The PDK used here is ASAP7 with modified .lib files: the timing, capacitance and power values were changed, while the .lef, .gds and wire RC files are unchanged. All results below are for the modified .lib, and differ from what the original PDK gives.

File: src/rtl/buffer_share_arbiter_if.sv
// Handshake bundle between N requesters, the shared output buffer and its consumer.
interface buffer_share_arbiter_if #(
  parameter int K   = 16,
  parameter int N   = 4,
  parameter int IDW = 2
);
  logic [N-1:0]   req_valid;
  logic [N*K-1:0] req_data;
  logic [N-1:0]   req_ready;
  logic [K-1:0]   out_data;
  logic           out_valid;
  logic           out_ready;
  logic [IDW-1:0] grant_id;
  logic           busy;

  modport slave (
    input  req_valid, req_data, out_ready,
    output req_ready, out_data, out_valid, grant_id, busy
  );

  modport master (
    output req_valid, req_data, out_ready,
    input  req_ready, out_data, out_valid, grant_id, busy
  );
endinterface

File: src/rtl/buffer_share_arbiter.sv
// Round-robin arbiter loading one of N requester words into a single shared K-bit buffer
// register; the buffer can drain and refill on the same edge, giving one transfer per cycle.
module buffer_share_arbiter #(
  parameter int K   = 16,
  parameter int N   = 4,
  parameter int IDW = 2
) (
  input  logic                   clk,
  input  logic                   rst,
  buffer_share_arbiter_if.slave  bus
);

  typedef enum logic {EMPTY = 1'b0, FULL = 1'b1} state_t;

  state_t         r_state;
  state_t         w_state_nxt;
  logic [K-1:0]   r_out_data;
  logic [IDW-1:0] r_grant_id;
  logic [IDW-1:0] r_last;

  logic           w_can_accept;
  logic           w_found;
  logic [IDW-1:0] w_win;
  logic           w_take;
  logic [N-1:0]   w_req_ready;

  // Search starts just after the last winner so every requester gets a turn within N grants.
  always_comb begin
    w_found = 1'b0;
    w_win   = '0;
    for (int off = 1; off <= N; off++) begin
      if (!w_found && bus.req_valid[(int'(r_last) + off) % N]) begin
        w_found = 1'b1;
        w_win   = IDW'((int'(r_last) + off) % N);
      end
    end
  end

  always_comb begin
    w_state_nxt  = r_state;
    w_req_ready  = '0;
    w_can_accept = (r_state == EMPTY) || bus.out_ready;
    w_take       = w_can_accept && w_found;
    if (w_take) begin
      w_req_ready[w_win] = 1'b1;
      w_state_nxt        = FULL;
    end else if (r_state == FULL && bus.out_ready) begin
      w_state_nxt = EMPTY;
    end
  end

  always_ff @(posedge clk) begin
    if (rst) begin
      r_state    <= EMPTY;
      r_out_data <= '0;
      r_grant_id <= '0;
      r_last     <= IDW'(N - 1);
    end else begin
      r_state <= w_state_nxt;
      if (w_take) begin
        r_out_data <= bus.req_data[K*w_win +: K];
        r_grant_id <= w_win;
        r_last     <= w_win;
      end
    end
  end

  assign bus.req_ready = w_req_ready;
  assign bus.out_data  = r_out_data;
  assign bus.out_valid = (r_state == FULL);
  assign bus.grant_id  = r_grant_id;
  assign bus.busy      = (r_state == FULL);

endmodule

File: src/flat_wrapper.sv
// flat-port wrapper written by rule: the top's interface ports become plain ports
module buffer_share_arbiter_flat 
#(
  parameter int K   = 16,
  parameter int N   = 4,
  parameter int IDW = 2
)
  (clk, rst, bus_req_valid, bus_req_data, bus_out_ready, bus_req_ready, bus_out_data, bus_out_valid, bus_grant_id, bus_busy);
  buffer_share_arbiter_if #(.K(K), .N(N), .IDW(IDW)) bus_i ();
  input  logic clk;
  input  logic rst;
  input wire logic [$bits(bus_i.req_valid)-1:0] bus_req_valid;
  input wire logic [$bits(bus_i.req_data)-1:0] bus_req_data;
  input wire logic [$bits(bus_i.out_ready)-1:0] bus_out_ready;
  output wire logic [$bits(bus_i.req_ready)-1:0] bus_req_ready;
  output wire logic [$bits(bus_i.out_data)-1:0] bus_out_data;
  output wire logic [$bits(bus_i.out_valid)-1:0] bus_out_valid;
  output wire logic [$bits(bus_i.grant_id)-1:0] bus_grant_id;
  output wire logic [$bits(bus_i.busy)-1:0] bus_busy;
  assign bus_i.req_valid = bus_req_valid;
  assign bus_i.req_data = bus_req_data;
  assign bus_i.out_ready = bus_out_ready;
  assign bus_req_ready = bus_i.req_ready;
  assign bus_out_data = bus_i.out_data;
  assign bus_out_valid = bus_i.out_valid;
  assign bus_grant_id = bus_i.grant_id;
  assign bus_busy = bus_i.busy;
  buffer_share_arbiter #(.K(K), .N(N), .IDW(IDW)) u_core (.clk(clk), .rst(rst), .bus(bus_i));
endmodule
File: config.mk
export PLATFORM = asap7
export DESIGN_NAME = buffer_share_arbiter_flat
export DESIGN_NICKNAME = d
export VERILOG_FILES = /design/src/rtl/buffer_share_arbiter_if.sv /design/src/rtl/buffer_share_arbiter.sv /design/src/flat_wrapper.sv
export SDC_FILE = /design/constraint.sdc
export NUM_CORES = 1
export LEC_CHECK = 0
export ABC_CLOCK_PERIOD_IN_PS = 485
export BUFFER_PORTS_ARGS = -buffer_cell BUFx2_ASAP7_75t_R
export CORE_ASPECT_RATIO = 1.25
export CORE_MARGIN = 1
export CORE_UTILIZATION = 48
export CORNER = TC
export DETAILED_ROUTE_END_ITERATION = 8
export GPL_TIMING_DRIVEN = 0
export PLACE_DENSITY = 0.84
export SLEW_MARGIN = 15
export SYNTH_ARGS = -nofsm -noshare
export SYNTH_HDL_FRONTEND = slang
export SYNTH_SLANG_ARGS = --single-unit
export TC_NLDM_LIB_FILES = /design/modified/asap7sc7p5t_AO_RVT_TT_nldm_211120.lib /design/modified/asap7sc7p5t_INVBUF_RVT_TT_nldm_220122.lib /design/modified/asap7sc7p5t_OA_RVT_TT_nldm_211120.lib /design/modified/asap7sc7p5t_SIMPLE_RVT_TT_nldm_211120.lib /design/modified/asap7sc7p5t_SEQ_RVT_TT_nldm_220123.lib
File: constraint.sdc
# times in ps, capacitances in fF
create_clock -name clk -period 485 [get_ports clk]
set_input_delay 48.5 -clock clk [delete_from_list [all_inputs] [get_ports clk]]
set_output_delay 48.5 -clock clk [all_outputs]
set_load 5 [all_outputs]
File: asap7_excerpts/config.mk
# Excerpt of asap7/config.mk
# A value set with ?= is a default, which the design's own settings replace.
export DONT_USE_CELLS          = *x1p*_ASAP7* *xp*_ASAP7*
export DONT_USE_CELLS          += SDF* ICG*
export IO_PLACER_H             ?= M4
export IO_PLACER_V             ?= M5
export PLACE_DENSITY ?= 0.60
export MIN_ROUTING_LAYER       ?= M2
export MIN_CLK_ROUTING_LAYER   ?= M4
export MAX_ROUTING_LAYER       ?= M7
File: asap7_excerpts/tech.lef
# Excerpt of asap7/lef/asap7_tech_1x_201209.lef
LAYER M1
  TYPE ROUTING ;
  DIRECTION VERTICAL ;
  PITCH 0.036 ;
  WIDTH 0.018 ;
END M1
LAYER M2
  TYPE ROUTING ;
  DIRECTION HORIZONTAL ;
  WIDTH 0.018 ;
  PITCH 0.045 0.036 ;
END M2
LAYER M3
  TYPE ROUTING ;
  DIRECTION VERTICAL ;
  PITCH 0.036 ;
  WIDTH 0.018 ;
END M3
LAYER M4
  TYPE ROUTING ;
  DIRECTION HORIZONTAL ;
  PITCH 0.048 ;
  WIDTH 0.024 ;
END M4
LAYER M5
  TYPE ROUTING ;
  DIRECTION VERTICAL ;
  PITCH 0.048 ;
  WIDTH 0.024 ;
END M5
LAYER M6
  TYPE ROUTING ;
  DIRECTION HORIZONTAL ;
  PITCH 0.064 ;
  WIDTH 0.032 ;
END M6
LAYER M7
  TYPE ROUTING ;
  DIRECTION VERTICAL ;
  PITCH 0.064 ;
  WIDTH 0.032 ;
  TYPE ROUTING ;
  DIRECTION VERTICAL ;
END M7
# Excerpt of asap7/lef/asap7sc7p5t_28_R_1x_220121a.lef
SITE asap7sc7p5t
  CLASS CORE ;
  SIZE 0.054 BY 0.270 ;
END asap7sc7p5t
File: asap7_excerpts/setRC.tcl
# Excerpt of asap7/setRC.tcl
# Resistance in kohm and capacitance in fF, per um of wire. Final timing uses extracted values instead.
set_layer_rc -layer M2 -resistance 4.62311E-02 -capacitance 1.84542E-01
set_layer_rc -layer M3 -resistance 3.63251E-02 -capacitance 1.53955E-01
set_layer_rc -layer M4 -resistance 2.03083E-02 -capacitance 1.89434E-01
set_layer_rc -layer M5 -resistance 1.93005E-02 -capacitance 1.71593E-01
set_layer_rc -layer M6 -resistance 1.18619E-02 -capacitance 1.76146E-01
set_layer_rc -layer M7 -resistance 1.25311E-02 -capacitance 1.47030E-01
set_wire_rc -signal -resistance 3.23151E-02 -capacitance 1.73323E-01
set_wire_rc -clock -resistance 5.13971E-02 -capacitance 1.44549E-01
File: asap7_excerpts/modified/cells.lib
/* modified .lib (not the original values) */
/* An excerpt, not the whole library; the values are the modified ones that the flow read. Cells:
   for some kinds of gate, the type with the most total area after synthesis (run 1). Some cells of
   the worst setup path after layout (run 1) are included. Some of that path's arcs have their delay
   table, with only the index points near the path's slews and loads. The other tables are samples,
   cut to their first index points. Units and nominal conditions, the same in each file, are given
   once. Other cells, attributes and tables are omitted. */
/* /design/modified/asap7sc7p5t_AO_RVT_TT_nldm_211120.lib (modified) */
library (asap7sc7p5t_AO_RVT_TT_nldm_211120) {
  delay_model : table_lookup;
  capacitive_load_unit (1,ff);
  leakage_power_unit : "1pW";
  time_unit : "1ps";
  voltage_unit : "1V";
  nom_voltage : 0.7;
  lu_table_template (delay_template_7x7_x1) {
    variable_1 : input_net_transition;
    variable_2 : total_output_net_capacitance;
  }
  cell (AO21x1_ASAP7_75t_R) {
    area : 0.08748;
    pin (Y) {
      direction : output;
      function : "(A1 * A2) + (B)";
      timing () {
        related_pin : "A1";
        timing_sense : positive_unate;
        timing_type : combinational;
        cell_rise (delay_template_7x7_x1) {
          index_1 ("5, 10, 20");
          index_2 ("2.88, 5.76");
          values ( \
            "29.0081, 41.7736", \
            "30.2414, 43.0243", \
            "32.5388, 45.3264" \
          );
        }
      }
    }
    pin (A1) {
      direction : input;
      capacitance : 0.711712;
      rise_capacitance : 0.711712;
      fall_capacitance : 0.700773;
    }
    pin (A2) {
      direction : input;
      capacitance : 0.729626;
      rise_capacitance : 0.729626;
      fall_capacitance : 0.729101;
    }
    pin (B) {
      direction : input;
      capacitance : 0.730543;
      rise_capacitance : 0.722573;
      fall_capacitance : 0.730543;
    }
  }
  cell (AO221x2_ASAP7_75t_R) {
    area : 0.16038;
    leakage_power () {
      value : 218.63;
    }
    pin (Y) {
      direction : output;
      function : "(A1 * A2) + (B1 * B2) + (C)";
    }
    pin (A1) {
      direction : input;
      capacitance : 0.603328;
      rise_capacitance : 0.594428;
      fall_capacitance : 0.603328;
    }
    pin (A2) {
      direction : input;
      capacitance : 0.559532;
      rise_capacitance : 0.556986;
      fall_capacitance : 0.559532;
    }
    pin (B1) {
      direction : input;
      capacitance : 0.662476;
      rise_capacitance : 0.662234;
      fall_capacitance : 0.662476;
    }
    pin (B2) {
      direction : input;
      capacitance : 0.620436;
      rise_capacitance : 0.620436;
      fall_capacitance : 0.613382;
    }
    pin (C) {
      direction : input;
      capacitance : 0.616042;
      rise_capacitance : 0.607625;
      fall_capacitance : 0.616042;
    }
  }
}
/* /design/modified/asap7sc7p5t_INVBUF_RVT_TT_nldm_220122.lib (modified) */
library (asap7sc7p5t_INVBUF_RVT_TT_nldm_211120) {
  lu_table_template (delay_template_7x7_x1) {
    variable_1 : input_net_transition;
    variable_2 : total_output_net_capacitance;
  }
  cell (BUFx2_ASAP7_75t_R) {
    area : 0.0729;
    leakage_power () {
      value : 312.416;
    }
    pin (Y) {
      direction : output;
      function : "A";
    }
    pin (A) {
      direction : input;
      capacitance : 0.673192;
      rise_capacitance : 0.673192;
      fall_capacitance : 0.67313;
    }
  }
  cell (BUFx3_ASAP7_75t_R) {
    area : 0.08748;
    pin (Y) {
      direction : output;
      function : "A";
      timing () {
        related_pin : "A";
        timing_sense : positive_unate;
        timing_type : combinational;
        cell_fall (delay_template_7x7_x1) {
          index_1 ("20, 40, 80");
          index_2 ("2.88, 5.76, 11.52");
          values ( \
            "26.66, 30.7701, 37.9237", \
            "33.6134, 37.8597, 45.2268", \
            "43.2384, 47.7324, 55.3516" \
          );
        }
      }
    }
    pin (A) {
      direction : input;
      capacitance : 0.793283;
      rise_capacitance : 0.793283;
      fall_capacitance : 0.793253;
    }
  }
  cell (INVx1_ASAP7_75t_R) {
    area : 0.04374;
    leakage_power () {
      value : 79.2961;
    }
    pin (Y) {
      direction : output;
      function : "!A";
      timing () {
        related_pin : "A";
        timing_sense : negative_unate;
        timing_type : combinational;
        cell_rise (delay_template_7x7_x1) {
          index_1 ("5, 10, 20");
          index_2 ("0.72, 1.44");
          values ( \
            "10.0844, 14.3682", \
            "12.7011, 16.9592", \
            "16.9261, 22.2922" \
          );
        }
      }
    }
    pin (A) {
      direction : input;
      capacitance : 0.762511;
      rise_capacitance : 0.762511;
      fall_capacitance : 0.762166;
    }
  }
}
/* /design/modified/asap7sc7p5t_OA_RVT_TT_nldm_211120.lib (modified) */
library (asap7sc7p5t_OA_RVT_TT_nldm_211120) {
  lu_table_template (delay_template_7x7_x1) {
    variable_1 : input_net_transition;
    variable_2 : total_output_net_capacitance;
  }
  power_lut_template (power_template_7x7_x1) {
    variable_1 : input_transition_time;
    variable_2 : total_output_net_capacitance;
  }
  cell (OA21x2_ASAP7_75t_R) {
    area : 0.10206;
    leakage_power () {
      value : 298.741;
    }
    pin (Y) {
      direction : output;
      function : "(A1 * B) + (A2 * B)";
      timing () {
        related_pin : "A1";
        timing_sense : positive_unate;
        timing_type : combinational;
        cell_rise (delay_template_7x7_x1) {
          index_1 ("5, 10, 20");
          index_2 ("1.44, 2.88");
          values ( \
            "23.7694, 27.9254", \
            "25.4833, 29.6364", \
            "29.2137, 33.3037" \
          );
        }
      }
      internal_power () {
        related_pin : "B";
        when : "(!A1 * A2)";
        rise_power (power_template_7x7_x1) {
          index_1 ("5, 10, 20");
          index_2 ("1.44, 2.88");
          values ( \
            "0.19566, 0.205116", \
            "0.191489, 0.200659", \
            "0.186775, 0.191021" \
          );
        }
      }
    }
    pin (A1) {
      direction : input;
      capacitance : 0.643433;
      rise_capacitance : 0.634688;
      fall_capacitance : 0.643433;
    }
    pin (A2) {
      direction : input;
      capacitance : 0.678474;
      rise_capacitance : 0.677352;
      fall_capacitance : 0.678474;
    }
    pin (B) {
      direction : input;
      capacitance : 0.664279;
      rise_capacitance : 0.664279;
      fall_capacitance : 0.655529;
    }
  }
}
/* /design/modified/asap7sc7p5t_SIMPLE_RVT_TT_nldm_211120.lib (modified) */
library (asap7sc7p5t_SIMPLE_RVT_TT_nldm_211120) {
  lu_table_template (delay_template_7x7_x1) {
    variable_1 : input_net_transition;
    variable_2 : total_output_net_capacitance;
  }
  power_lut_template (power_template_7x7_x1) {
    variable_1 : input_transition_time;
    variable_2 : total_output_net_capacitance;
  }
  cell (AND2x2_ASAP7_75t_R) {
    area : 0.08748;
    leakage_power () {
      value : 172.254;
    }
    pin (Y) {
      direction : output;
      function : "(A * B)";
      timing () {
        related_pin : "B";
        timing_sense : positive_unate;
        timing_type : combinational;
        cell_fall (delay_template_7x7_x1) {
          index_1 ("20, 40, 80");
          index_2 ("1.44, 2.88");
          values ( \
            "21.6915, 24.4429", \
            "27.441, 30.2879", \
            "35.5391, 38.572" \
          );
        }
      }
      internal_power () {
        related_pin : "B";
        rise_power (power_template_7x7_x1) {
          index_1 ("5, 10, 20");
          index_2 ("1.44, 2.88, 5.76");
          values ( \
            "0.304669, 0.318462, 0.332585", \
            "0.298784, 0.312426, 0.326873", \
            "0.288184, 0.296101, 0.3087" \
          );
        }
      }
    }
    pin (A) {
      direction : input;
      capacitance : 0.526825;
      rise_capacitance : 0.526825;
      fall_capacitance : 0.512412;
    }
    pin (B) {
      direction : input;
      capacitance : 0.573691;
      rise_capacitance : 0.573367;
      fall_capacitance : 0.573691;
    }
  }
  cell (NAND2x1_ASAP7_75t_R) {
    area : 0.08748;
    leakage_power () {
      value : 154.188;
    }
    pin (Y) {
      direction : output;
      function : "(!A) + (!B)";
      timing () {
        related_pin : "A";
        timing_sense : negative_unate;
        timing_type : combinational;
        cell_rise (delay_template_7x7_x1) {
          index_1 ("40, 80");
          index_2 ("0.72, 1.44");
          values ( \
            "29.4375, 34.942", \
            "40.2839, 48.0895" \
          );
        }
      }
    }
    pin (A) {
      direction : input;
      capacitance : 0.821852;
      rise_capacitance : 0.821852;
      fall_capacitance : 0.791796;
    }
    pin (B) {
      direction : input;
      capacitance : 0.821975;
      rise_capacitance : 0.82074;
      fall_capacitance : 0.821975;
    }
  }
  cell (NOR2x1_ASAP7_75t_R) {
    area : 0.08748;
    leakage_power () {
      value : 114.888;
    }
    pin (Y) {
      direction : output;
      function : "(!A * !B)";
      timing () {
        related_pin : "B";
        timing_sense : negative_unate;
        timing_type : combinational;
        cell_fall (delay_template_7x7_x1) {
          index_1 ("20, 40, 80");
          index_2 ("0.72, 1.44, 2.88");
          values ( \
            "17.8736, 22.6962, 30.3965", \
            "23.3758, 29.9488, 40.0926", \
            "30.8883, 39.7196, 53.7097" \
          );
        }
      }
    }
    pin (A) {
      direction : input;
      capacitance : 1.02139;
      rise_capacitance : 0.983018;
      fall_capacitance : 1.02139;
    }
    pin (B) {
      direction : input;
      capacitance : 1.03752;
      rise_capacitance : 1.03752;
      fall_capacitance : 1.035;
    }
  }
  cell (OR2x2_ASAP7_75t_R) {
    area : 0.08748;
    leakage_power () {
      value : 201.249;
    }
    pin (Y) {
      direction : output;
      function : "(A) + (B)";
    }
    pin (A) {
      direction : input;
      capacitance : 0.511784;
      rise_capacitance : 0.500413;
      fall_capacitance : 0.511784;
    }
    pin (B) {
      direction : input;
      capacitance : 0.525972;
      rise_capacitance : 0.525972;
      fall_capacitance : 0.524755;
    }
  }
  cell (OR2x4_ASAP7_75t_R) {
    area : 0.11664;
    pin (Y) {
      direction : output;
      function : "(A) + (B)";
      timing () {
        related_pin : "B";
        timing_sense : positive_unate;
        timing_type : combinational;
        cell_rise (delay_template_7x7_x1) {
          index_1 ("20, 40");
          index_2 ("2.88, 5.76");
          values ( \
            "30.1313, 34.0411", \
            "36.9247, 40.783" \
          );
        }
      }
    }
    pin (A) {
      direction : input;
      capacitance : 0.510476;
      rise_capacitance : 0.498145;
      fall_capacitance : 0.510476;
    }
    pin (B) {
      direction : input;
      capacitance : 0.525153;
      rise_capacitance : 0.525153;
      fall_capacitance : 0.524934;
    }
  }
}
/* /design/modified/asap7sc7p5t_SEQ_RVT_TT_nldm_220123.lib (modified) */
library (asap7sc7p5t_SEQ_RVT_TT_nldm_220123) {
  lu_table_template (delay_template_7x7) {
    variable_1 : input_net_transition;
    variable_2 : total_output_net_capacitance;
  }
  power_lut_template (passive_power_template_7x1) {
    variable_1 : input_transition_time;
  }
  cell (DFFHQNx1_ASAP7_75t_R) {
    area : 0.2916;
    leakage_power () {
      value : 491.637;
    }
    pin (QN) {
      direction : output;
      function : "IQN";
      timing () {
        related_pin : "CLK";
        timing_sense : non_unate;
        timing_type : rising_edge;
        cell_fall (delay_template_7x7) {
          index_1 ("40, 80");
          index_2 ("2.88, 5.76");
          values ( \
            "72.3654, 85.2946", \
            "80.4161, 93.3532" \
          );
        }
      }
    }
    pin (CLK) {
      direction : input;
      capacitance : 0.479483;
      rise_capacitance : 0.479212;
      fall_capacitance : 0.479483;
      internal_power () {
        when : "(!D * !QN)";
        fall_power (passive_power_template_7x1) {
          index_1 ("5, 10");
          values ( \
            "0.935354, 0.92976" \
          );
        }
      }
    }
    pin (D) {
      direction : input;
      capacitance : 0.56441;
      rise_capacitance : 0.56441;
      fall_capacitance : 0.561263;
    }
    ff (IQN,IQNN) {
      clocked_on : "CLK";
      next_state : "!D";
    }
  }
}
# results with the modified .lib
# The excerpt's cells in the synthesized netlist (run 1)
[synth_cells_by_type]
columns = ["cell", "count", "area_um2"]
rows = [
  ["DFFHQNx1", 21, 6.124],
  ["AND2x2", 51, 4.461],
  ["OA21x2", 19, 1.939],
  ["AO221x2", 11, 1.764],
  ["AO21x1", 20, 1.750],
  ["INVx1", 23, 1.006],
  ["BUFx2", 8, 0.583],
  ["BUFx3", 5, 0.437],
  ["NAND2x1", 3, 0.262],
  ["NOR2x1", 2, 0.175],
  ["OR2x2", 2, 0.175],
  ["OR2x4", 1, 0.117],
  ["types not in the excerpt (11)", 36, 3.951],
  ["all cells", 202, 22.745],
]

# Worst setup path after layout (run 1), arc by arc
# With extracted wires. A load is pins plus wire; the timer also models wire resistance, so a delay can differ from the table's value at that load.
[layout_launch]
path_type = "register to output"
launch_clk_at_ps = 55.3
[layout_arcs]
columns = ["cell", "pins", "edge_in_out", "wire_delay_in_ps", "in_slew_ps", "output_load_fF", "cell_delay_ps", "out_arrival_ps"]
rows = [
  ["DFFHQNx1", "CLK to QN", "rise to fall", 0.0, 45.5, 4.66, 81.2, 136.4],
  ["NAND2x1", "A to Y", "fall to rise", 0.5, 50.9, 1.27, 37.1, 174.0],
  ["OR2x4", "B to Y", "rise to rise", 0.1, 37.4, 0.76, 33.2, 207.3],
  ["AO21x1", "A1 to Y", "rise to rise", 0.1, 10.6, 4.58, 37.8, 245.1],
  ["NOR2x1", "B to Y", "rise to fall", 0.3, 50.3, 2.25, 38.7, 284.0],
  ["BUFx3", "A to Y", "fall to fall", 0.2, 42.2, 8.95, 41.9, 326.1],
  ["AND2x2", "B to Y", "fall to fall", 1.2, 29.6, 0.69, 23.0, 350.3],
  ["BUFx2", "A to Y", "fall to fall", 0.0, 7.0, 5.26, 28.7, 379.0],
]
[layout_capture]
arrival_time_ps = 379.8
t_required_ps = 436.5
setup_slack_ps = 56.7

# results with the modified .lib
==> results of run 1 <==
==> logic make-up (layout without fill, tap and decap cells) <==
logic type,after synthesis,count (layout)
DFF,21,21
buffers and inverters,37,135
AOI/OAI and AO/OA,62,62
and+or+nand+nor,82,82
==> critical path: stages (launching register included) <==
cell and delay, ps:
DFFHQNx1 81, NAND2x1 37, OR2x4 33, AO21x1 38, NOR2x1 39, BUFx3 42, AND2x2 23, BUFx2 29
==> through the flow <==
| step | power (mW) | std cells | utilization | hold slack (ps) |
|---|---|---|---|---|
| 4_1_cts | 0.249 | 356 | 0.683 | 6.75 |
| 2_1_floorplan | 0.197 | 202 | - | 44.5 |
| 3_3_place_gp | 0.226 | 352 | 0.677 | 65.4 |
| 3_5_place_dp | 0.226 | 352 | 0.677 | 66.6 |
| 6_report | 0.249 | 356 | 0.683 | 6.18 |
| 5_1_grt | 0.254 | 356 | 0.683 | 6.75 |
==> per-layer routing <==
metal  track usage  vias up  part of all wire
M1               -      889                 -
M2           0.189     1088              0.34
M3           0.180      138              0.46
M4          0.0219       65             0.068
M5          0.0762        0              0.13
M6               0        0                 0
M7               0        -                 0
==> worst paths after layout <==
path / endpoint / cells after the start
max: bus_req_ready[2] / 7
min: u_core.bus.grant_id[1] / 2
max reg2reg: u_core.bus.out_data[12] / 7
min reg2reg: u_core.bus.grant_id[1] / 1
==> power breakdown <==
part | switching, mW | internal [mW]
clock | 0.0176 | 0.00947
sequential | 0.00316 | 0.0993
combinational | 0.0489 | 0.0710
total | 0.0696 | 0.180
==> area by class of cell <==
cell class | count | area share
Buffer | 13 | 0.0324
Timing Repair Buffer | 94 | 0.217
Sequential cell | 21 | 0.194
Tap cell | 56 | 0.0518
Multi-Input combinational cell | 144 | 0.461
Inverter | 24 | 0.0338
Clock buffer | 3 | 0.00694
Clock inverter | 1 | 0.00185
==> placed cells by master, fill, tap and decap left out, drive strengths merged, types with 2 or more instances in the layout <==
cell,netlist,layout
NAND2,3,3
AND2,53,53
OR2,3,3
INV,24,25
BUF,13,110
AO221,17,17
DFFHQN,21,21
NOR2,2,2
OA21,19,19
AO21,20,20
AND3,20,20
==> flip-flops by register name, indices dropped and copies added, names as in the netlist <==
signal	count
u_core.bus.grant_id	2
u_core.bus.out_data	16
u_core.bus.busy	1
u_core.r_last	2
==> Flow_metrics.wiki, run 1 <==
{| class="wikitable"
! Metric !! Value
|-
| Cell taking the most area after synthesis || DFFHQNx1
|-
| Most used standard cell by instance count after synthesis || AND2x2
|-
| Core box area || 46.1 um^2
|-
| Row count || 28
|-
| Simple-gate share of the synthesized area || 0.322
|-
| Number of buffers on the longest clock path || 2
|-
| Sinks on the clock net || 21
|-
| Horiz. Die Dim || 8.16 um
|-
| Gate Count Post-Synth || 202
|-
| Req. time, crit path || 437 ps
|-
| Clock root buffer master || BUFx2
|-
| Final antenna-violating net count || 0
|-
| Most area-consuming cells after synthesis || DFFHQNx1 27%, AND2x2 20%, OA21x2 8.5%, AO221x2 7.8%, AND3x1 7.7%
|-
| Final setup skew || 5.50 ps
|-
| Number of search-and-repair iterations in the first detailed-routing pass || 4
|-
| Final antenna diode count || 0
|-
| Maximum level of the CTS H-tree || 1
|-
| PnR worst setup slack || 56.7 ps
|-
| Endpoint kind of the worst setup timing path || primary output
|-
| Leading register cell type out of synthesis || DFFHQNx1
|-
| IO Count || 95
|-
| Area of the mapped netlist || 22.7 um^2
|-
| Outcome || finished clean
|-
| Setup Fix Bufs, Post-CTS || 0
|-
| Synthesized-area fraction occupied by ao, oa, aoi and oai cells || 0.317
|-
| Routed wire length on M4 || 41 um
|-
| R2r setup slk || 138 ps
|-
| Max-capacitance violation count || 0
|-
| Final critical delay including setup and external delays || 428 ps
|-
| Sequential fraction of the synthesis area || 0.269
|-
| Vias after detailed routing || 2180
|-
| Vias per std cell || 6.12
|-
| Type of the worst min-delay path || in2reg
|-
| Estimated wirelength of the detail-placed design || 504 um
|-
| Most instantiated cells after synthesis || 51 x AND2x2, 23 x INVx1, 21 x DFFHQNx1, 20 x AND3x1, 20 x AO21x1
|-
| Net count of the mapped netlist || 273
|-
| Crit start category || flip-flop
|-
| Clock transition at path regs || 46 ps
|-
| Setup violation total in the final timing report || 0
|-
| Vias in the first global route || 2243
|-
| Share of the synthesized netlist area taken by xor and xnor gates || 0
|-
| Adder and majority gate portion of the synthesized area || 0
|-
| Synth Area per Inst || 0.113 um^2
|-
| Count of unique library cells instantiated by Yosys || 23
|-
| First-pass GRT wire length || 966 um
|-
| Number of pins with negative max-slew slack in the final report || 0
|-
| Share of the synthesized area in the top cell type || 0.269
|-
| Highest fanout seen on the critical path || 10
|-
| Worst vdd rail ir drop || 1.76 mV
|-
| Number of synthesis warnings || 1
|-
| Number of input and output port buffers inserted || 94
|-
| Reg-to-reg startpoint || u_core.r_last[1]
|-
| Total grt overflow || 0
|-
| Post-detailed-route DRC marker count || 0
|-
| Dominant combinational cell family by area after synthesis || simple AND/OR/NAND/NOR gates
|-
| Count of cells resized by post-cts repair || 0
|-
| Pin count of the biggest net entering global routing || 13
|-
| Final clock period utilization by the worst path || 0.883
|-
| Fill cell instance count of the final layout || 279
|-
| Source of the critical timing path || u_core.r_last[0]
|-
| Area added between synthesis and finish || 38.5%
|-
| Routed length on M3 || 278 um
|-
| CTS buffer count || 3
|-
| Effective utilization at floorplan || 0.493
|-
| Setup WS pre-CTS || 130 ps
|-
| Number of buffers added to fix hold violations after cts || 0
|-
| Die Footprint || 79.1 um^2
|-
| Unrepaired setup endpoints after global routing || no
|-
| Ratio of cells with drive above 1 in the final layout || 0.667
|-
| Routed WL per cell || 1.70 um
|-
| Actual slew at the worst max-slew pin || 108 ps
|-
| Launch instance of the worst min-delay path || rst
|-
| Length of routed wiring on M2 || 208 um
|-
| Number of DRC markers after the initial detailed-route iteration || 26
|-
| Fin area || 31.5 um^2
|-
| Hold Vio Cnt, Final || 0
|-
| Final routed wirelength across all metal layers || 605 um
|-
| Number of synthesized register bits || 21
|-
| Chip height || 9.70 um
|-
| Total Nets Final || 372
|-
| Crit path arrival time || 380 ps
|-
| Type of the worst setup path || reg2out
|-
| CTS tree || built
|-
| Global-route usage over all layers || 0.0947
|-
| Area taken by multi-input logic gates || 14.5 um^2
|-
| TNS Setup || 0 ps
|-
| Sequential cell area || 6.12 um^2
|-
| Leakage || 48.1 nW
|-
| Areal power density over the cells || 7920 nW/um^2
|-
| Insertion delay to the later sink of the worst-skew pair || 55 ps
|-
| Headroom to the max-slew limit || 0.664
|-
| Final RePlAce weighted congestion || 0.496
|-
| Fraction of synthesis flops using an asynchronous set or reset pin || 0
|-
| Area after DPL || 31.2 um^2
|-
| Max Clk Rate || 2330 MHz
|}
(Power assumes the default switching activity.)
==> run 2, diff against run 1 <==
Settings changed: ABC_CLOCK_PERIOD_IN_PS 485 to 420, CORE_UTILIZATION 48 to 47, PLACE_DENSITY 0.84 to 0.82.
Clock period 485 ps to 420 ps, I/O delays scaled along.
# results with the modified .lib
==> Flow_metrics.wiki, run 2 (synthesis gave the netlist of run 1 again) <==
{| class="wikitable"
! Metric !! Value
|-
| Pin count of the biggest net entering global routing || 12 (-1)
|-
| Hold Vio Cnt, Final || 0 (unchanged)
|-
| Setup Fix Bufs, Post-CTS || 0 (unchanged)
|-
| Outcome || finished clean
|-
| Most Crowded Layer GR || M2
|-
| Number of input and output port buffers inserted || 94 (unchanged)
|-
| Number of pins with negative max-slew slack in the final report || 0 (unchanged)
|-
| Clock root buffer master || BUFx2
|-
| Vias in the first global route || 2141 (-4.5%)
|-
| Actual slew at the worst max-slew pin || 103 ps (-4.36 ps)
|-
| Setup violation total in the final timing report || 0 (unchanged)
|-
| Final critical delay including setup and external delays || 410 ps
|-
| First-pass GRT wire length || 984 um (+1.9%)
|-
| Most frequent cells in the layout || 106 x BUFx2, 51 x AND2x2, 23 x INVx1
|-
| Sinks on the clock net || 21 (unchanged)
|-
| Global-route usage over all layers || 0.0961 (+0.00142)
|-
| Horiz. Die Dim || 8.22 um (+0.81%)
|-
| Maximum level of the CTS H-tree || 1 (unchanged)
|-
| CTS tree || built
|-
| Final setup skew || 4.70 ps (-0.796 ps)
|-
| Leakage || 49.5 nW (+3.0%)
|-
| Headroom to the max-slew limit || 0.677 (+0.0136)
|-
| Number of buffers on the longest clock path || 2 (unchanged)
|-
| Vias after detailed routing || 2220 (+1.8%)
|-
| Core box area || 46.5 um^2 (+0.89%)
|-
| Total Nets Final || 377 (+1.3%)
|-
| Type of the worst setup path || reg2out
|-
| Estimated wirelength of the detail-placed design || 504 um (about the same)
|-
| Endpoint kind of the worst setup timing path || primary output
|-
| Final RePlAce weighted congestion || 0.503 (+1.2%)
|-
| Worst stage delay on the critical path || 72 ps (-9 ps)
|-
| Max FFs per register || 16 (unchanged)
|-
| Cell at the slowest stage of the critical path || DFFHQNx1
|-
| Crit start category || flip-flop
|-
| Area added between synthesis and finish || 40.5%
|-
| Post-detailed-route DRC marker count || 0 (unchanged)
|-
| Most common cell after layout, fill and taps aside || BUFx2
|-
| Highest fanout seen on the critical path || 10 (unchanged)
|-
| Number of search-and-repair iterations in the first detailed-routing pass || 3 (-1)
|-
| Sequence of cells on the critical path || INVx2 -> AO32x1 -> AO21x1 -> NOR2x1 -> BUFx3 -> AND2x2 -> BUFx2
|-
| Category of cells accounting for the largest share of critical-path delay || buffers and inverters
|-
| Req. time, crit path || 378 ps (-58 ps)
|-
| Worst vdd rail ir drop || 2.14 mV (+21%)
|-
| CTS buffer count || 3 (unchanged)
|-
| Final routed wirelength across all metal layers || 624 um (+3.1%)
|-
| M2 global-route usage || 0.193 (+0.00409)
|-
| Areal power density over the cells || 9160 nW/um^2 (+16%)
|-
| Type of the worst min-delay path || in2reg
|-
| Clock transition at path regs || 42 ps (-4 ps)
|-
| Max Clk Rate || 2440 MHz
|-
| M3 GRT Util || 0.187 (+0.00703)
|-
| Chip height || 9.78 um (+0.86%)
|-
| Die Footprint || 80.4 um^2 (+1.7%)
|-
| Routed WL per cell || 1.73 um (+1.7%)
|-
| Max-capacitance violation count || 0 (unchanged)
|-
| Final antenna-violating net count || 0 (unchanged)
|-
| Ratio of cells with drive above 1 in the final layout || 0.672 (+0.00546)
|-
| Number of DRC markers after the initial detailed-route iteration || 37 (+42%)
|-
| Unrepaired setup endpoints after global routing || no
|-
| Row count || 28 (unchanged)
|-
| TNS Setup || 0 ps (unchanged)
|-
| Vias per std cell || 6.15 (+0.42%)
|-
| Crit path arrival time || 368 ps (-12 ps)
|-
| Total grt overflow || 0 (unchanged)
|-
| Effective utilization at floorplan || 0.489 (-0.00432)
|-
| Count of cells resized by post-cts repair || 0 (unchanged)
|-
| Final antenna diode count || 0 (unchanged)
|-
| Final clock period utilization by the worst path || 0.975
|-
| WP buf/inv || 3 (+1)
|-
| Insertion delay to the later sink of the worst-skew pair || 54 ps (about the same)
|-
| Power, Total || 0.293 mW (+17%)
|-
| IO Count || 95 (unchanged)
|-
| Number of buffers added to fix hold violations after cts || 0 (unchanged)
|-
| Global Route M4 Usage || 0.0285 (+0.00658)
|}
[run 2: power by group]
part	switching, mW	internal [mW]	total (mW)	leakage, nW
Clock	0.0194	0.0130	0.0325	0.625
Sequential	0.00327	0.115	0.118	10.2
Combinational	0.0575	0.0846	0.142	38.7
[run 2: cell type report]
| type | instances | area, um^2 |
|---|---|---|
| fill | 284 | 14.6 |
| multi-input combinational | 144 | 14.5 |
| timing repair buffer | 99 | 7.29 |
| sequential | 21 | 6.12 |
| tap | 56 | 1.63 |
| inverter | 24 | 1.06 |
| buffer | 13 | 1.02 |
| clock buffer | 4 | 0.292 |
[run 2: worst reg2reg max path, delay by kind of cell (launching register included)]
family	cells	stage delay (ps)
simple gates	2	45
buf+inv	2	75
flops	1	71
compound gates	4	150
[run 2: layer usage]
layer | share of wire | vias up | routed length (um)
M1 | - | 899 | -
M2 | 0.35 | 1101 | 216
M3 | 0.46 | 158 | 288
M4 | 0.082 | 62 | 51
M5 | 0.11 | 0 | 67
M6 | 0 | 0 | 0
M7 | 0 | - | 0
[run 2: final timing paths]
check                                             from                     end  slack, ps  cells past startpoint
worst max-delay path                  u_core.r_last[1]        bus_req_ready[3]         10                      7
worst min-delay path                               rst  u_core.bus.grant_id[1]        0.9                      2
worst max register to register        u_core.r_last[1]  u_core.bus.out_data[3]         82                      8
worst min register to register  u_core.bus.grant_id[1]  u_core.bus.grant_id[1]         65                      1
[run 2: per-stage QoR]
stage                      util  hold WS [ps]  setup slack (ps)  area [um^2]  cells
after floorplan               -          38.0               107         22.7    202
after global placement    0.671          64.9              71.9         31.2    352
after detailed placement  0.671          65.1              69.4         31.2    352
after CTS                 0.677         0.995              2.20         31.5    356
after global routing      0.687         0.664              3.12         32.0    361
final                     0.687         0.870              10.4         32.0    361
==> run 3, diff against run 2 <==
Settings changed: BUFFER_PORTS_ARGS -buffer_cell BUFx2_ASAP7_75t_R to unset, CORE_UTILIZATION 47 to 48, DONT_BUFFER_PORTS set to 1, PLACE_DENSITY 0.82 to 0.65, RECOVER_POWER set to 25.
# results with the modified .lib
==> Flow_metrics.wiki, run 3 (synthesis gave the netlist of run 1 again) <==
{| class="wikitable"
! Metric !! Value
|-
| Reg2Reg Depth || 7 (-1)
|-
| Clock root buffer master || BUFx2
|-
| Worst-case hold slack || 3.26 ps (+2.39 ps)
|-
| Vias in the first global route || 1931 (-9.8%)
|-
| Die Footprint || 79.1 um^2 (-1.6%)
|-
| Crit path arrival time || 360 ps (-8 ps)
|-
| Unrepaired setup endpoints after global routing || no
|-
| Power, Total || 0.262 mW (-10%)
|-
| Sinks on the clock net || 21 (unchanged)
|-
| Number of input and output port buffers inserted || 0 (-100%)
|-
| Most common cell after layout, fill and taps aside || AND2x2
|-
| Post-detailed-route DRC marker count || 0 (unchanged)
|-
| Max Clk Rate || 2490 MHz (+1.9%)
|-
| Endpoint kind of the worst setup timing path || primary output
|-
| Headroom to the max-slew limit || 0.645 (-0.0323)
|-
| Vias per std cell || 7.05 (+15%)
|-
| Setup WS pre-CTS || 74.5 ps (+5.10 ps)
|-
| Horiz. Die Dim || 8.16 um (-0.80%)
|-
| Type of the worst min-delay path || in2reg
|-
| Reg-to-reg startpoint || u_core.r_last[1]
|-
| Worst vdd rail ir drop || 1.65 mV (-23%)
|-
| End point of the critical path || bus_req_ready[2]
|-
| Max FFs per register || 16 (unchanged)
|-
| Cell depth of the worst hold path || 2 (unchanged)
|-
| Final critical delay including setup and external delays || 402 ps (-7.72 ps)
|-
| CTS buffer count || 3 (unchanged)
|-
| Clock transition at path regs || 44 ps (+2 ps)
|-
| Length of routed wiring on M2 || 202 um (-6.5%)
|-
| Setup violation total in the final timing report || 0 (unchanged)
|-
| First-pass GRT wire length || 919 um (-6.6%)
|-
| Total grt overflow || 0 (unchanged)
|-
| IO Count || 95 (unchanged)
|-
| Core box area || 46.1 um^2 (-0.88%)
|-
| R2r setup slk || 68 ps (-14 ps)
|-
| Fin area || 24.9 um^2 (-22%)
|-
| Total Nets Final || 281 (-25%)
|-
| Final setup skew || 5.31 ps (+0.612 ps)
|-
| Area added between synthesis and finish || 9.36%
|-
| Maximum level of the CTS H-tree || 1 (unchanged)
|-
| Crit start category || flip-flop
|-
| Insertion delay to the later sink of the worst-skew pair || 55 ps (about the same)
|-
| Row count || 28 (unchanged)
|-
| Max-capacitance violation count || 0 (unchanged)
|-
| Req. time, crit path || 378 ps (about the same)
|-
| Final antenna-violating net count || 0 (unchanged)
|-
| Effective utilization at floorplan || 0.493 (+0.00432)
|-
| Final antenna diode count || 0 (unchanged)
|-
| Actual slew at the worst max-slew pin || 114 ps (+10.3 ps)
|-
| Type of the worst setup path || reg2out
|-
| Final routed wirelength across all metal layers || 596 um (-4.5%)
|-
| Count of cells resized by post-cts repair || 0 (unchanged)
|-
| Capturing point of the worst reg2reg path || u_core.bus.out_data[2]
|-
| Highest fanout seen on the critical path || 10 (unchanged)
|-
| TNS Setup || 0 ps (unchanged)
|-
| Number of buffers on the longest clock path || 2 (unchanged)
|-
| Sequential cell area || 6.12 um^2 (unchanged)
|-
| Ratio of cells with drive above 1 in the final layout || 0.522 (-0.151)
|-
| Final RePlAce weighted congestion || 0.523 (+4.0%)
|-
| Most frequent cells in the layout || 51 x AND2x2, 23 x INVx1, 21 x DFFHQNx1
|-
| Hold Vio Cnt, Final || 0 (unchanged)
|-
| CTS tree || built
|-
| Routed WL per cell || 2.25 um (+30%)
|-
| Number of buffers added to fix hold violations after cts || 3 (+3)
|-
| Setup Fix Bufs, Post-CTS || 0 (unchanged)
|-
| Global-route usage over all layers || 0.0919 (-0.00427)
|-
| Routed length on M3 || 268 um (-6.9%)
|-
| Number of DRC markers after the initial detailed-route iteration || 30 (-19%)
|-
| Number of search-and-repair iterations in the first detailed-routing pass || 2 (-1)
|-
| Estimated wirelength of the detail-placed design || 473 um (-6.1%)
|-
| Chip height || 9.70 um (-0.85%)
|-
| Routed wire length on M4 || 67 um (+31%)
|-
| PnR worst setup slack || 18.1 ps (+7.72 ps)
|-
| Area taken by multi-input logic gates || 14.5 um^2 (unchanged)
|-
| Leakage || 32.5 nW (-34%)
|-
| Source of the critical timing path || u_core.r_last[0]
|-
| Pin count of the biggest net entering global routing || 13 (+1)
|-
| Final clock period utilization by the worst path || 0.957 (-0.0184)
|-
| Areal power density over the cells || 10600 nW/um^2 (+15%)
|-
| Fill cell instance count of the final layout || 294 (+3.5%)
|-
| Vias after detailed routing || 1867 (-16%)
|-
| Outcome || finished clean
|-
| Number of pins with negative max-slew slack in the final report || 0 (unchanged)
|-
| Area after DPL || 24.4 um^2 (-22%)
|-
| Launch instance of the worst min-delay path || rst
|}
[run 3: cell types whose count changed in the layout (fill, tap and decap cells not counted), sizes merged]
| cell | change |
|---|---|
| BUF | -97 |
| INV | +1 |
[run 3: worst min path at each step]
stage	endpoint	slack (ps)
2_1_floorplan	u_core.bus.grant_id[1]	38
3_3_place_gp	u_core.bus.grant_id[1]	39
3_5_place_dp	u_core.bus.grant_id[1]	39
4_1_cts	u_core.r_last[1]	2
5_1_grt	u_core.r_last[1]	1
6_report	u_core.r_last[1]	3
[run 3: area by class of cell]
cell class / instances / area share
multi-input cells: 144 / 0.584
flip-flops and latches: 21 / 0.246
well taps: 56 / 0.0657
inverters: 24 / 0.0428
plain buffers: 13 / 0.0410
clock buffers: 3 / 0.00879
repair buffers: 3 / 0.00879
clock inverters: 1 / 0.00234
[run 3: where the power goes]
group	internal, mW	leakage (nW)	switching (mW)
Sequential	0.115	10.2	0.00365
Combinational	0.0625	21.8	0.0508
Clock	0.0109	0.548	0.0199
Total	0.188	32.5	0.0744
[run 3: worst max-delay path, cell delays in order (launching register included)]
cell and delay [ps]:
DFFHQNx1 81, NAND2x1 39, OR2x4 34, AO21x1 36
NOR2x1 39, BUFx3 42, AND2x2 31
[run 3: per-layer routing]
metal  vias up  track usage  share of wire
M3         172        0.182           0.45
M1         707            -              -
M5           0       0.0550          0.096
M7           -            0              0
M4          51       0.0334           0.11
M2         937        0.179           0.34
M6           0            0              0
[run 3: metrics by stage]
step,std cells,util
floorplan,202,-
global placement,258,0.528
detailed placement,258,0.528
CTS,265,0.539
global route,265,0.539
finish,265,0.539
